$ cat src/rtl/parking_pkg.sv
// Shared constants and BCD helpers for the parking-lot occupancy counter.
// The BCD sign logic in the top module is built only when PARKING_BCD_EN is defined.
package parking_pkg;

    localparam int DEFAULT_CAPACITY = 20;
    localparam int DEFAULT_CNT_W    = 7;

    localparam int             BCD_W   = 4;
    localparam logic [BCD_W-1:0] BCD_MAX = 4'd9;

    function automatic logic [BCD_W-1:0] bcd_tens(input int value);
        return BCD_W'(value / 10);
    endfunction

    function automatic logic [BCD_W-1:0] bcd_units(input int value);
        return BCD_W'(value % 10);
    endfunction

    // {tens, units} of the default capacity, i.e. what the sign shows after reset
    localparam logic [2*BCD_W-1:0] DEFAULT_CAP_BCD =
        {bcd_tens(DEFAULT_CAPACITY), bcd_units(DEFAULT_CAPACITY)};

endpackage

$ cat src/rtl/parking_edge_det.sv
// Rising-edge detector: a level held high for many cycles yields a single event.
// The previous value resets to 0, so a level already high after reset is an event.
module parking_edge_det
    import parking_pkg::*;
(
    input  logic clk,
    input  logic rst_n,
    input  logic in,
    output logic evt
);

    logic in_q;

    always_ff @(posedge clk or negedge rst_n) begin
        if (!rst_n) begin
            in_q <= 1'b0;
        end else begin
            in_q <= in;
        end
    end

    assign evt = in & ~in_q;

endmodule

$ cat src/rtl/parking_occupancy_counter.sv
// Saturating parked-car counter with full/empty flags, sticky error flags and free-space output.
// Define PARKING_BCD_EN to build the BCD tens/units free-space digits; otherwise they read 0.
module parking_occupancy_counter
    import parking_pkg::*;
#(
    parameter int CAPACITY = DEFAULT_CAPACITY,
    parameter int CNT_W    = DEFAULT_CNT_W
)
(
    input  logic             clk,
    input  logic             rst_n,
    input  logic             inc,
    input  logic             dec,
    input  logic             clr_err,
    output logic [CNT_W-1:0] count,
    output logic [CNT_W-1:0] free,
    output logic             full,
    output logic             empty,
    output logic             ovf,
    output logic             unf,
    output logic [BCD_W-1:0] free_tens,
    output logic [BCD_W-1:0] free_units
);

    localparam logic [CNT_W-1:0] CAP_VAL = CNT_W'(CAPACITY);

    logic             inc_evt;
    logic             dec_evt;
    logic             accept_inc;
    logic             accept_dec;
    logic             reject_inc;
    logic             reject_dec;
    logic [CNT_W-1:0] count_r;
    logic [CNT_W-1:0] free_r;
    logic             ovf_r;
    logic             unf_r;

    parking_edge_det u_inc_edge (
        .clk   (clk),
        .rst_n (rst_n),
        .in    (inc),
        .evt   (inc_evt)
    );

    parking_edge_det u_dec_edge (
        .clk   (clk),
        .rst_n (rst_n),
        .in    (dec),
        .evt   (dec_evt)
    );

    // Simultaneous entry and exit cancel out and are not treated as an error
    always_comb begin
        accept_inc = 1'b0;
        accept_dec = 1'b0;
        reject_inc = 1'b0;
        reject_dec = 1'b0;
        if (inc_evt && !dec_evt) begin
            if (count_r == CAP_VAL) begin
                reject_inc = 1'b1;
            end else begin
                accept_inc = 1'b1;
            end
        end else if (dec_evt && !inc_evt) begin
            if (count_r == '0) begin
                reject_dec = 1'b1;
            end else begin
                accept_dec = 1'b1;
            end
        end
    end

    always_ff @(posedge clk or negedge rst_n) begin
        if (!rst_n) begin
            count_r <= '0;
            free_r  <= CAP_VAL;
        end else if (accept_inc) begin
            count_r <= count_r + CNT_W'(1);
            free_r  <= free_r - CNT_W'(1);
        end else if (accept_dec) begin
            count_r <= count_r - CNT_W'(1);
            free_r  <= free_r + CNT_W'(1);
        end
    end

    // A new error in the same cycle as clr_err keeps the flag set
    always_ff @(posedge clk or negedge rst_n) begin
        if (!rst_n) begin
            ovf_r <= 1'b0;
            unf_r <= 1'b0;
        end else begin
            if (reject_inc) begin
                ovf_r <= 1'b1;
            end else if (clr_err) begin
                ovf_r <= 1'b0;
            end
            if (reject_dec) begin
                unf_r <= 1'b1;
            end else if (clr_err) begin
                unf_r <= 1'b0;
            end
        end
    end

    assign count = count_r;
    assign free  = free_r;
    assign full  = (count_r == CAP_VAL);
    assign empty = (count_r == '0);
    assign ovf   = ovf_r;
    assign unf   = unf_r;

`ifdef PARKING_BCD_EN
    logic [BCD_W-1:0] tens_r;
    logic [BCD_W-1:0] units_r;

    // Digits track free directly: an accepted entry lowers free, an accepted exit raises it
    always_ff @(posedge clk or negedge rst_n) begin
        if (!rst_n) begin
            tens_r  <= bcd_tens(CAPACITY);
            units_r <= bcd_units(CAPACITY);
        end else if (accept_inc) begin
            if (units_r == '0) begin
                units_r <= BCD_MAX;
                tens_r  <= tens_r - BCD_W'(1);
            end else begin
                units_r <= units_r - BCD_W'(1);
            end
        end else if (accept_dec) begin
            if (units_r == BCD_MAX) begin
                units_r <= '0;
                tens_r  <= tens_r + BCD_W'(1);
            end else begin
                units_r <= units_r + BCD_W'(1);
            end
        end
    end

    assign free_tens  = tens_r;
    assign free_units = units_r;
`else
    assign free_tens  = '0;
    assign free_units = '0;
`endif

endmodule
$ cat config.mk
export PLATFORM = asap7
export DESIGN_NAME = parking_occupancy_counter
export DESIGN_NICKNAME = d
export VERILOG_FILES = /design/src/rtl/parking_pkg.sv /design/src/rtl/parking_edge_det.sv /design/src/rtl/parking_occupancy_counter.sv
export SDC_FILE = /design/constraint.sdc
export NUM_CORES = 1
export LEC_CHECK = 0
export BUFFER_PORTS_ARGS = -buffer_cell BUFx2_ASAP7_75t_R
export CORE_ASPECT_RATIO = 0.8
export CORE_MARGIN = 1.5
export CORE_UTILIZATION = 55
export CORNER = BC
export CTS_BUF_LIST = BUFx4_ASAP7_75t_R
export DETAILED_ROUTE_END_ITERATION = 7
export GPL_TIMING_DRIVEN = 0
export PLACE_DENSITY = 0.82
export SLEW_MARGIN = 10
export SYNTH_ARGS = -nofsm -noshare
export SYNTH_HDL_FRONTEND = slang
export SYNTH_HIERARCHICAL = 1
export SYNTH_MINIMUM_KEEP_SIZE = 0
export SYNTH_SLANG_ARGS = --single-unit
$ cat constraint.sdc
# times in ps, capacitances in fF
create_clock -name clk -period 360 [get_ports clk]
set_clock_uncertainty 10 [all_clocks]
set_input_delay 72 -clock clk [delete_from_list [all_inputs] [get_ports clk]]
set_output_delay 72 -clock clk [all_outputs]
set_load 3 [all_outputs]
$ cat asap7_excerpts/config.mk
# Excerpt of asap7/config.mk
# The design's config.mk overrides what is set with ?=.
export DONT_USE_CELLS          = *x1p*_ASAP7* *xp*_ASAP7*
export DONT_USE_CELLS          += SDF* ICG*
export MIN_ROUTING_LAYER       ?= M2
export MIN_CLK_ROUTING_LAYER   ?= M4
export MAX_ROUTING_LAYER       ?= M7
$ cat asap7_excerpts/tech.lef
# Excerpt of asap7/lef/asap7_tech_1x_201209.lef
LAYER M2
  TYPE ROUTING ;
  DIRECTION HORIZONTAL ;
  WIDTH 0.018 ;
  PITCH 0.045 0.036 ;
END M2
LAYER M3
  TYPE ROUTING ;
  DIRECTION VERTICAL ;
  PITCH 0.036 ;
  WIDTH 0.018 ;
END M3
LAYER M4
  TYPE ROUTING ;
  DIRECTION HORIZONTAL ;
  PITCH 0.048 ;
  WIDTH 0.024 ;
END M4
LAYER M5
  TYPE ROUTING ;
  DIRECTION VERTICAL ;
  PITCH 0.048 ;
  WIDTH 0.024 ;
END M5
LAYER M6
  TYPE ROUTING ;
  DIRECTION HORIZONTAL ;
  PITCH 0.064 ;
  WIDTH 0.032 ;
END M6
LAYER M7
  TYPE ROUTING ;
  DIRECTION VERTICAL ;
  PITCH 0.064 ;
  WIDTH 0.032 ;
  TYPE ROUTING ;
  DIRECTION VERTICAL ;
END M7
# Excerpt of asap7/lef/asap7sc7p5t_28_R_1x_220121a.lef
SITE asap7sc7p5t
  CLASS CORE ;
  SIZE 0.054 BY 0.270 ;
END asap7sc7p5t
$ cat asap7_excerpts/setRC.tcl
# Excerpt of asap7/setRC.tcl
# kohm/um and fF/um, for estimates until the routed wires are extracted.
set_layer_rc -layer M2 -resistance 4.62311E-02 -capacitance 1.84542E-01
set_layer_rc -layer M3 -resistance 3.63251E-02 -capacitance 1.53955E-01
set_layer_rc -layer M4 -resistance 2.03083E-02 -capacitance 1.89434E-01
set_layer_rc -layer M5 -resistance 1.93005E-02 -capacitance 1.71593E-01
set_layer_rc -layer M6 -resistance 1.18619E-02 -capacitance 1.76146E-01
set_layer_rc -layer M7 -resistance 1.25311E-02 -capacitance 1.47030E-01
set_wire_rc -signal -resistance 3.23151E-02 -capacitance 1.73323E-01
set_wire_rc -clock -resistance 5.13971E-02 -capacitance 1.44549E-01
$ cat asap7_excerpts/cells.lib
/* Parts of the Liberty data used for synthesis and timing (excerpt, values as in the source). It
   holds, for a selection of cell families, the type with the most total area after synthesis (run
   1). It also covers part of the worst setup path after layout (run 1). Delay tables are given for
   some arcs of that path, cut to the rows and columns near its slews and loads. Of an arc's
   conditions, only those that set its delay on the path are kept. Units and nominal conditions, the
   same in each file, are given once. Other cells, attributes and tables are omitted. */
/* asap7/lib/NLDM/asap7sc7p5t_AO_RVT_FF_nldm_211120.lib.gz */
library (asap7sc7p5t_AO_RVT_FF_nldm_211120) {
  delay_model : table_lookup;
  capacitive_load_unit (1,ff);
  leakage_power_unit : "1pW";
  time_unit : "1ps";
  voltage_unit : "1V";
  nom_temperature : 0;
  nom_voltage : 0.77;
  operating_conditions (PVT_0P77V_0C) {
    process : 1;
    temperature : 0;
    voltage : 0.77;
  }
  lu_table_template (delay_template_7x7_x1) {
    variable_1 : input_net_transition;
    variable_2 : total_output_net_capacitance;
  }
  cell (AO21x1_ASAP7_75t_R) {
    area : 0.08748;
    leakage_power () {
      value : 82.0151;
    }
    pin (Y) {
      direction : output;
      function : "(A1 * A2) + (B)";
      max_capacitance : 46.08;
      timing () {
        related_pin : "B";
        timing_sense : positive_unate;
        timing_type : combinational;
        when : "(!A1 * A2)";
        cell_fall (delay_template_7x7_x1) {
          index_1 ("20, 40");
          index_2 ("0.72, 1.44");
          values ( \
            "18.1893, 20.3957", \
            "21.4145, 23.7052" \
          );
        }
      }
    }
    pin (A1) {
      direction : input;
      capacitance : 0.620008;
      rise_capacitance : 0.620008;
      fall_capacitance : 0.611597;
    }
    pin (A2) {
      direction : input;
      capacitance : 0.634173;
      rise_capacitance : 0.634173;
      fall_capacitance : 0.634001;
    }
    pin (B) {
      direction : input;
      capacitance : 0.634463;
      rise_capacitance : 0.626818;
      fall_capacitance : 0.634463;
    }
  }
}
/* asap7/lib/NLDM/asap7sc7p5t_INVBUF_RVT_FF_nldm_220122.lib.gz */
library (asap7sc7p5t_INVBUF_RVT_FF_nldm_211120) {
  lu_table_template (delay_template_7x7_x1) {
    variable_1 : input_net_transition;
    variable_2 : total_output_net_capacitance;
  }
  cell (BUFx2_ASAP7_75t_R) {
    area : 0.0729;
    leakage_power () {
      value : 86.9786;
    }
    pin (Y) {
      direction : output;
      function : "A";
      max_capacitance : 92.16;
    }
    pin (A) {
      direction : input;
      capacitance : 0.577042;
      rise_capacitance : 0.577042;
      fall_capacitance : 0.576706;
    }
  }
  cell (INVx1_ASAP7_75t_R) {
    area : 0.04374;
    leakage_power () {
      value : 32.6162;
    }
    pin (Y) {
      direction : output;
      function : "!A";
      max_capacitance : 46.08;
      timing () {
        related_pin : "A";
        timing_sense : negative_unate;
        timing_type : combinational;
        cell_fall (delay_template_7x7_x1) {
          index_1 ("20, 40, 80, 160");
          index_2 ("1.44, 2.88");
          values ( \
            "10.1602, 14.3589", \
            "13.0167, 18.6943", \
            "16.525, 24.021", \
            "20.6049, 30.6629" \
          );
        }
      }
    }
    pin (A) {
      direction : input;
      capacitance : 0.683716;
      rise_capacitance : 0.683678;
      fall_capacitance : 0.683716;
    }
  }
}
/* asap7/lib/NLDM/asap7sc7p5t_SIMPLE_RVT_FF_nldm_211120.lib.gz */
library (asap7sc7p5t_SIMPLE_RVT_FF_nldm_250407) {
  lu_table_template (delay_template_7x7) {
    variable_1 : input_net_transition;
    variable_2 : total_output_net_capacitance;
  }
  cell (AND5x2_ASAP7_75t_R) {
    area : 0.2916;
    pin (Y) {
      direction : output;
      function : "(A * B * C * D * E)";
      max_capacitance : 368.64;
      timing () {
        related_pin : "D";
        timing_sense : positive_unate;
        timing_type : combinational;
        cell_rise (delay_template_7x7) {
          index_1 ("40, 80");
          index_2 ("5.76, 11.52, 23.04");
          values ( \
            "40.7251, 49.857, 66.0272", \
            "43.8366, 53.1216, 69.5145" \
          );
        }
      }
    }
    pin (A) {
      direction : input;
      capacitance : 1.08663;
      rise_capacitance : 1.08328;
      fall_capacitance : 1.08663;
    }
    pin (B) {
      direction : input;
      capacitance : 1.0386;
      rise_capacitance : 1.0386;
      fall_capacitance : 1.00759;
    }
    pin (C) {
      direction : input;
      capacitance : 1.07039;
      rise_capacitance : 1.07039;
      fall_capacitance : 1.03911;
    }
    pin (D) {
      direction : input;
      capacitance : 1.03709;
      rise_capacitance : 1.03709;
      fall_capacitance : 1.00225;
    }
    pin (E) {
      direction : input;
      capacitance : 1.02537;
      rise_capacitance : 1.02537;
      fall_capacitance : 0.990492;
    }
  }
  cell (XNOR2x2_ASAP7_75t_R) {
    area : 0.16038;
    cell_leakage_power : 154.365;
    leakage_power () {
      value : 154.365;
    }
    pin (Y) {
      direction : output;
      function : "(A * B) + (!A * !B)";
      max_capacitance : 92.16;
      timing () {
        related_pin : "B";
        timing_sense : non_unate;
        timing_type : combinational;
        cell_rise (delay_template_7x7) {
          index_1 ("5, 10");
          index_2 ("1.44, 2.88, 5.76");
          values ( \
            "20.2804, 22.5535, 26.6155", \
            "21.748, 24.0141, 28.081" \
          );
        }
      }
    }
    pin (A) {
      direction : input;
      capacitance : 1.08224;
      rise_capacitance : 1.07583;
      fall_capacitance : 1.08224;
    }
    pin (B) {
      direction : input;
      capacitance : 1.01434;
      rise_capacitance : 1.01434;
      fall_capacitance : 0.918217;
    }
  }
}
/* asap7/lib/NLDM/asap7sc7p5t_SEQ_RVT_FF_nldm_220123.lib */
library (asap7sc7p5t_SEQ_RVT_FF_nldm_220123) {
  lu_table_template (delay_template_7x7) {
    variable_1 : input_net_transition;
    variable_2 : total_output_net_capacitance;
  }
  cell (DFFASRHQNx1_ASAP7_75t_R) {
    area : 0.37908;
    leakage_power () {
      value : 190.671;
    }
    pin (QN) {
      direction : output;
      function : "IQN";
      max_capacitance : 46.08;
      timing () {
        related_pin : "CLK";
        timing_sense : non_unate;
        timing_type : rising_edge;
        cell_rise (delay_template_7x7) {
          index_1 ("5, 10, 20");
          index_2 ("5.76, 11.52, 23.04");
          values ( \
            "55.9834, 72.4464, 103.23", \
            "57.5094, 74.0094, 104.727", \
            "60.2201, 76.7139, 107.432" \
          );
        }
      }
    }
    pin (CLK) {
      direction : input;
      capacitance : 0.503152;
      rise_capacitance : 0.503152;
      fall_capacitance : 0.502958;
    }
    pin (D) {
      direction : input;
      capacitance : 0.623429;
      rise_capacitance : 0.623429;
      fall_capacitance : 0.620511;
    }
    pin (RESETN) {
      direction : input;
      capacitance : 0.802909;
      rise_capacitance : 0.802909;
      fall_capacitance : 0.800303;
    }
    pin (SETN) {
      direction : input;
      capacitance : 1.16446;
      rise_capacitance : 1.16211;
      fall_capacitance : 1.16446;
    }
    ff (IQN,IQNN) {
      clear : "!SETN";
      clocked_on : "CLK";
      next_state : "!D";
      preset : "!RESETN";
    }
  }
}
Word level (Yosys, flattened, before mapping)
Index checks and enable logic that the tools add are counted.
{ "classes": {"n_eq_ne": 1, "n_reduce_logical": 8, "addsub": 4, "muxes": 17, "bitwise": 4} }
{ "op_table": {"columns": ["operator", "count"], "rows": [
  ["$mux W7", 4],
  ["$add A7 B1 Y7 const B", 2],
  ["$sub A7 B1 Y7 const B", 2],
  ["$mux W1", 13],
  ["$eq A7 B5 Y1 const B", 1],
  ["$logic_not A7 Y1", 1],
  ["$reduce_bool A2 Y1", 3],
  ["$and A1 B1 Y1", 2],
  ["$logic_and A1 B1 Y1", 2],
  ["$logic_not A1 Y1", 2],
  ["$not A1 Y1", 2]
]} }
{ "totals": {"regBits": 18, "output_inout_bits": 26, "wordCells": 40, "in_bits": 5} }

Longest topological paths before layout
Gate-level depths: netlist (run 1).
{ "logic_depth": {"ltp_word": 8, "ltp_mapped": 10, "ltp_nobuf": 9} }

Hierarchy
The synthesis (run 1) kept the hierarchy.
{ "modules_own_cells": {"columns": ["module", "seq_area_each_um2", "cells_per_inst", "instances", "area_each_um2"], "rows": [
  ["parking_occupancy_counter", 6.065, 126, 1, 16.986],
  ["parking_edge_det", 0.379, 3, 2, 0.569]
]} }

Worst setup path after synthesis (run 1)
OpenSTA, ideal clock, no wires.
{ "synth_path": {"kind": "register to register", "startpoint": "reg count_r[0], in the netlist count[0]", "endpoint": "reg count_r[6], in the netlist count[6]", "synth_period_minus_slack_ps": 274.4, "arrival_ps": 249.7, "setup_ps": 14.7, "path_buffers": 1, "path_slack_ps": 85.6, "stages_incl_launch_ff": 10, "t_required_ps": 335.3, "cell_sequence": "DFFASRHQNx1 -> AND5x2 -> AOI211x1 -> BUFx6f -> FAx1 -> INVx1 -> AO21x1 -> AND5x1 -> OR2x2 -> XNOR2x2"} }
{ "synth_between": {"elab_chain_len": 5, "word_cells_on_any_way": 12, "cone_classes": "add/sub (2); eq/ne (1); mux (7); reduce/logical (2)"} }
{ "synth_lines": {"columns": ["element", "line_no", "rtl"], "rows": [
  ["start, declared", "parking_occupancy_counter.sv:33", "logic [CNT_W-1:0] count_r;"],
  ["start signal, assigned", "parking_occupancy_counter.sv:78", "count_r <= count_r + CNT_W'(1);"],
  ["start signal, assigned", "parking_occupancy_counter.sv:81", "count_r <= count_r - CNT_W'(1);"],
  ["parallel branches: the longest is 5 deep, another holds $sub A7 B1 Y7", null, null]
]} }
Several ways; the timed one is not identified. The select of a mux whose other input is x is not followed.
A chain may end at the register's enable or synchronous reset.

Final worst setup path (run 1)
Ends and elaborated chain as after synthesis.

Cells and area after synthesis (run 1), for the excerpt's cell types
{ "synth_cells_by_type": {"columns": ["cell_type", "count", "total_area_um2"], "rows": [
  ["DFFASRHQNx1", 18, 6.823],
  ["XNOR2x2", 8, 1.283],
  ["INVx1", 23, 1.006],
  ["BUFx2", 9, 0.656],
  ["AO21x1", 7, 0.612],
  ["AND5x2", 1, 0.292],
  ["other types (26)", 66, 7.450],
  ["total", 132, 18.123]
]} }

Cell delays on the worst setup path of the routed design (run 1)
Loads are pin plus wire capacitance. Wire resistance can move a delay away from a plain table lookup.
{ "layout_launch": {"kind": "register to register", "launch_clock_arrival_ps": 38.4} }
{ "layout_arcs": {"columns": ["cell_type", "pins", "edge_in_out", "wire_delay_in_ps", "input_slew_ps", "fanout", "load_cap_fF", "arc_delay_ps"], "rows": [
  ["DFFASRHQNx1", "CLK->QN", "rise->rise", 0.0, 16.0, 7, 7.75, 64.6],
  ["AND5x2", "D->Y", "rise->rise", 0.6, 56.9, 4, 4.00, 39.1],
  ["AOI211x1", "A2->Y", "rise->fall", 0.2, 20.2, 1, 1.46, 19.1],
  ["BUFx6f", "A->Y", "fall->fall", 0.1, 24.4, 10, 9.64, 20.4],
  ["FAx1", "CI->CON", "fall->rise", 1.0, 13.3, 5, 4.02, 33.2],
  ["INVx1", "A->Y", "rise->fall", 0.4, 66.4, 3, 2.20, 18.9],
  ["AO21x1", "B->Y", "fall->fall", 0.2, 25.1, 1, 0.60, 18.6],
  ["AND5x1", "E->Y", "fall->fall", 0.0, 6.9, 1, 0.97, 18.4],
  ["OR2x2", "B->Y", "fall->fall", 0.1, 8.0, 1, 0.97, 16.3],
  ["XNOR2x2", "B->Y", "fall->rise", 0.1, 6.7, 1, 0.77, 19.7]
]} }
{ "layout_capture": {"arrival_ps": 309.4, "t_required_ps": 376.6, "path_slack_ps": 67.2} }

==> metrics, run 1 <==
Setup TNS Final 0 ps; Clock Tree Buf Depth 2; internal power 0.000271 W; Clock Latency Late Sink 39 ps; design area 22.1 sq um; # H-tree levels 1; Required @ worst endpoint 377 ps; Worst Tran Pin Value 66.4 ps; share of cells above drive strength 1 37.8%; Yosys reg bits 18; Layout area overhead 22.0%; post-route setup slack 67.2 ps; clk sinks 18; ANT cells 0; CP Launch Type register; synth warn 34; Mapped Cells 132; worst vdd ir 4.29 mV; relative slew slack 79.2%; # nets final 188; achievable frequency 3.42 GHz; Setup WS pre-CTS 58.8 ps; GRT overflow 0; crit share post-route 81.3%; number of gates resized after CTS 0; vias in the first global route 1,202; vias post-DR 1,290; clock power share 9.7%; Sw Share 42.8%; library cells used by synthesis 32; Slew Viols, Final 0; total chip power 0.000473 W; number of port buffers 22; Seq/Total Area, Yosys 37.7%; Core Rows 18; Crit Path Max Fanout 10; Netlist Area Pre-Place 18.1 sq um; die area 76.6 sq um; Tmin final 293 ps; TritonRoute pass-1 iters 3; Num CTS Buffers 3; Die Ht 8.13 um; Max Cap Viol 0; status finished clean; kind of critical path reg -> reg; WL final 339 um; io pins 31; Placed Area 21.7 sq um; Clock Pin Slew Worst Setup and Hold Paths 16 ps; vias per inst 5.97; Hold Path Class in -> reg; Residual DRC 0; width of the die 9.42 um; number of routed nets with antenna violations 0; Setup violations, final 0; pwr/cell area 21,400 mW/mm^2; crit path DAT 309 ps; Final Hold Violating Endpoints 0; Util after Layout 71.4%; combinational cell fraction of total power 57.7%; CTS tree done; Std-Cell Core Area 31.0 sq um; RSZ-0062 raised after global routing false; Starting DRT DRC Count 35; CP Capture Type register; routed length per placed instance 1.57 um; sequential fraction of design power 32.6%; Overall Global Routing Usage 5.63%; Psw 0.000203 W; cts hold-fix bufs 0; root buf cell BUFx4; Initial Util 58.5%; Post-CTS Setup Bufs 0; first-pass GRT wire length 560 um; final RePlAce weighted congestion 0.503; Leakage 11.7 nW; mean post-synth cell area 0.137 sq um; HPWL Detailed 268 um; largest net degree at the start of global routing 19
synthesized netlist by cell type (all sizes together):
cell        n  area [sq um]
TIELO       1        0.0437
AND4        1         0.102
FA          2         0.408
OA21        5         0.510
AND2        7         0.816
OR2         2         0.204
OR3         3         0.262
OAI21       2         0.233
BUF        14          1.27
OR4         2         0.204
AOI211      2         0.350
AND3        5         0.437
DFFASRHQN  18          6.82
AO221       1         0.146
INV        23          1.01
AO21        8         0.714
AO32        5         0.583
AND5        4         0.642
XNOR2      11          1.81
NOR2        6         0.525
OA211       3         0.350
NAND2       3         0.262
NOR3        1         0.292
TIEHI       3         0.131
final timing paths:
kind / from / to / slack (ps) / cells past startpoint
worst max-delay path: count[0]$_DFFE_PN0P_ / count[6]$_DFFE_PN0P_ / 67 / 9
worst min-delay path: dec / u_dec_edge/in_q$_DFF_PN0_ / 22 / 1
worst max register to register: count[0]$_DFFE_PN0P_ / count[6]$_DFFE_PN0P_ / 67 / 9
worst min register to register: free[6]$_DFFE_PN0P_ / free[6]$_DFFE_PN0P_ / 30 / 1
max in group asynchronous: rst_n / free[2]$_DFFE_PN1P_ / 280 / 1
min in group asynchronous: rst_n / free[0]$_DFFE_PN0P_ / 29 / 1
stage by stage:
step	hold slack, ps	instances
after floorplan	28.3	154
after global placement	29.3	212
after detailed placement	29.7	212
after CTS	22.2	216
after global routing	21.0	216
final	22.5	216
final cells by class:
type / instances / area [sq um]
Tap cell: 36 / 1.05
Buffer: 14 / 1.27
Tie cell: 26 / 1.14
Inverter: 23 / 1.01
Multi-Input combinational cell: 73 / 8.85
Clock buffer: 3 / 0.306
Sequential cell: 18 / 6.82
Clock inverter: 1 / 0.0583
Timing Repair Buffer: 22 / 1.60
Fill cell: 155 / 8.86
logic make-up after synthesis:
group                      count (synthesis)  synth area share [%]
buffers and inverters                     37                  12.6
xor gates and xnor gates                  11                  9.98
adders and majority gates                  2                  2.25
AOI/OAI and AO/OA                         26                  15.9
and+or+nand+nor                           34                  20.7
DFF                                       18                  37.7
other                                      4                 0.965
power by group through the flow:
stage / Sequential (W) / Combinational (W) / Clock (W)
2_1_floorplan: 0.000151 / 0.000221 / 0
3_3_place_gp: 0.000155 / 0.000269 / 0
3_5_place_dp: 0.000156 / 0.000272 / 0
4_1_cts: 0.000154 / 0.000274 / 0.0000463
5_1_grt: 0.000156 / 0.000285 / 0.0000490
6_report: 0.000154 / 0.000273 / 0.0000458
flip-flops by register name, summed over array words and instances, names as in the netlist:
register	flops
free	7
unf	1
ovf	1
u_inc_edge/in_q	1
u_dec_edge/in_q	1
count	7
placed cells by master (no fill, tap or decap), types with 6 or more instances in the layout:
cell type	netlist	layout
XNOR2x2	8	8
BUFx2	9	31
AO21x1	7	7
INVx1	23	23
TIEHIx1	3	18
NOR2x1	6	6
TIELOx1	1	8
DFFASRHQNx1	18	18
per-layer routing:
metal  up-vias  GRT usage, %  wire, um
M1         485             -         -
M2         705          11.6       125
M3          82          11.1       166
M4          18          3.27        35
M5           0          1.60        13
M6           0             0         0
M7           -             0         0
worst max-delay path: stages (launching register included):
cell         delay (ps)
DFFASRHQNx1          65
AND5x2               39
AOI211x1             19
BUFx6f               20
FAx1                 33
INVx1                19
AO21x1               19
AND5x1               18
OR2x2                16
XNOR2x2              20
Power figures use the tool's default switching activity.
==> run 2, diff against run 1 <==
Clock period 360 ps to 270 ps, I/O delays scaled along.
==> metrics, run 2 (same netlist as run 1, synthesis figures left out) <==
# nets final 197; Residual DRC 0; Leakage 12.3 nW; Max Cap Viol 0; Hold Path Class in -> reg; Die Ht 8.13 um; share of cells above drive strength 1 40.7%; first-pass GRT wire length 554 um; Clock Latency Late Sink 39 ps; die area 76.6 sq um; most frequent cells in the layout BUFx2 (31), INVx1 (23), DFFASRHQNx1 (18), TIEHIx1 (18), BUFx3 (11); WL final 346 um; HPWL Detailed 264 um; clk sinks 18; sequential fraction of design power 29.1%; width of the die 9.42 um; placed cells 212; Setup TNS Final 0 ps; Num CTS Buffers 3; CP Launch Type register; Layout area overhead 26.3%; Overall Global Routing Usage 5.53%; critical path buffer and inverter count 2; clock power share 9.3%; CTS tree done; crit path DAT 279 ps; number of routed nets with antenna violations 0; pwr/cell area 28,800 mW/mm^2; crit share post-route 96.7%; Psw 0.000277 W; worst vdd ir 5.82 mV; Starting DRT DRC Count 45; CP peak stage delay 55 ps; RSZ-0062 raised after global routing false; internal power 0.000383 W; vias in the first global route 1,204; Sw Share 42.0%; number of gates resized after CTS 0; Required @ worst endpoint 288 ps; layout filler cell count 163; number of port buffers 22; root buf cell BUFx4; final RePlAce weighted congestion 0.510; GRT overflow 0; Setup violations, final 0; status finished clean; Crit Path Max Fanout 5; Crit path max-delay family simple AND/OR/NAND/NOR gates; io pins 31; TritonRoute pass-1 iters 3; Clock Pin Slew Worst Setup and Hold Paths 17 ps; Core Rows 18; relative slew slack 80.8%; kind of critical path reg -> reg; commonest non-fill, non-tap cell in the layout BUFx2; Tmin final 261 ps; Worst Tran Pin Value 61.6 ps; # H-tree levels 1; achievable frequency 3.83 GHz; final non-filler cell total 225; CP Capture Type register; Slew Viols, Final 0; largest net degree at the start of global routing 19; Initial Util 58.5%; CP max stage cell DFFASRHQNx1; Final Hold Violating Endpoints 0; ANT cells 0; Std-Cell Core Area 31.0 sq um; CP cell instances AND5x2 > AOI211x1 > BUFx6f > FAx1 > INVx1 > AO21x1 > AND5x1 > OR2x2 > XNOR2x2; vias post-DR 1,338; routed length per placed instance 1.54 um; vias per inst 5.95; Clock Tree Buf Depth 2; combinational cell fraction of total power 61.5%
-- run 2: routing by layer --
metal / routed length, um / global-route usage [%]
M2: 126 / 12.5
M3: 170 / 10.5
M4: 35 / 2.47
M5: 13 / 1.60
M6: 0 / 0
M7: 0 / 0
-- run 2: metrics by stage --
step	instance area, sq um	utilization (%)	setup WS (ps)	power [W]	hold WS, ps
after detailed placement	21.7	70.2	-13.6	0.000572	29.9
final	22.9	73.9	9.03	0.000660	4.27
after global routing	22.9	73.9	0.750	0.000684	2.87
after global placement	21.7	70.2	-12.7	0.000565	29.3
after floorplan	19.1	-	0.648	0.000497	18.2
after CTS	22.4	72.2	2.65	0.000646	4.17
-- run 2: power by group through the flow --
stage	Combinational, W	Sequential, W	Clock, W
2_1_floorplan	0.000295	0.000202	0
3_3_place_gp	0.000358	0.000207	0
3_5_place_dp	0.000364	0.000208	0
4_1_cts	0.000391	0.000192	0.0000623
5_1_grt	0.000424	0.000195	0.0000648
6_report	0.000406	0.000192	0.0000617
-- run 2: path summary, 6_finish.rpt --
path | startpoint | slack, ps | end | cells after the start
setup reg to reg | count[5]$_DFFE_PN0P_ | 9 | count[6]$_DFFE_PN0P_ | 9
hold / removal | inc | 4 | u_inc_edge/in_q$_DFF_PN0_ | 1
min in group asynchronous | rst_n | 11 | free[1]$_DFFE_PN0P_ | 1
max in group asynchronous | rst_n | 207 | free[2]$_DFFE_PN1P_ | 1
hold reg to reg | free[6]$_DFFE_PN0P_ | 30 | free[6]$_DFFE_PN0P_ | 1
setup / recovery | count[5]$_DFFE_PN0P_ | 9 | count[6]$_DFFE_PN0P_ | 9
-- run 2: what timing repair did --
item                       CTS  global route
setup buffers                3             6
hold buffers                 0             0
pin swaps                    1             2
setup endpoints to repair    3             3
-- run 2: area by class of cell --
class	instances	area [sq um]	area share [%]
plain buffers	14	1.27	5.54
repair buffers	31	2.39	10.4
tie cells	26	1.14	4.97
well taps	36	1.05	4.59
clock inverters	1	0.0583	0.255
inverters	23	1.01	4.39
flip-flops and latches	18	6.82	29.8
clock buffers	3	0.306	1.34
multi-input cells	73	8.85	38.7
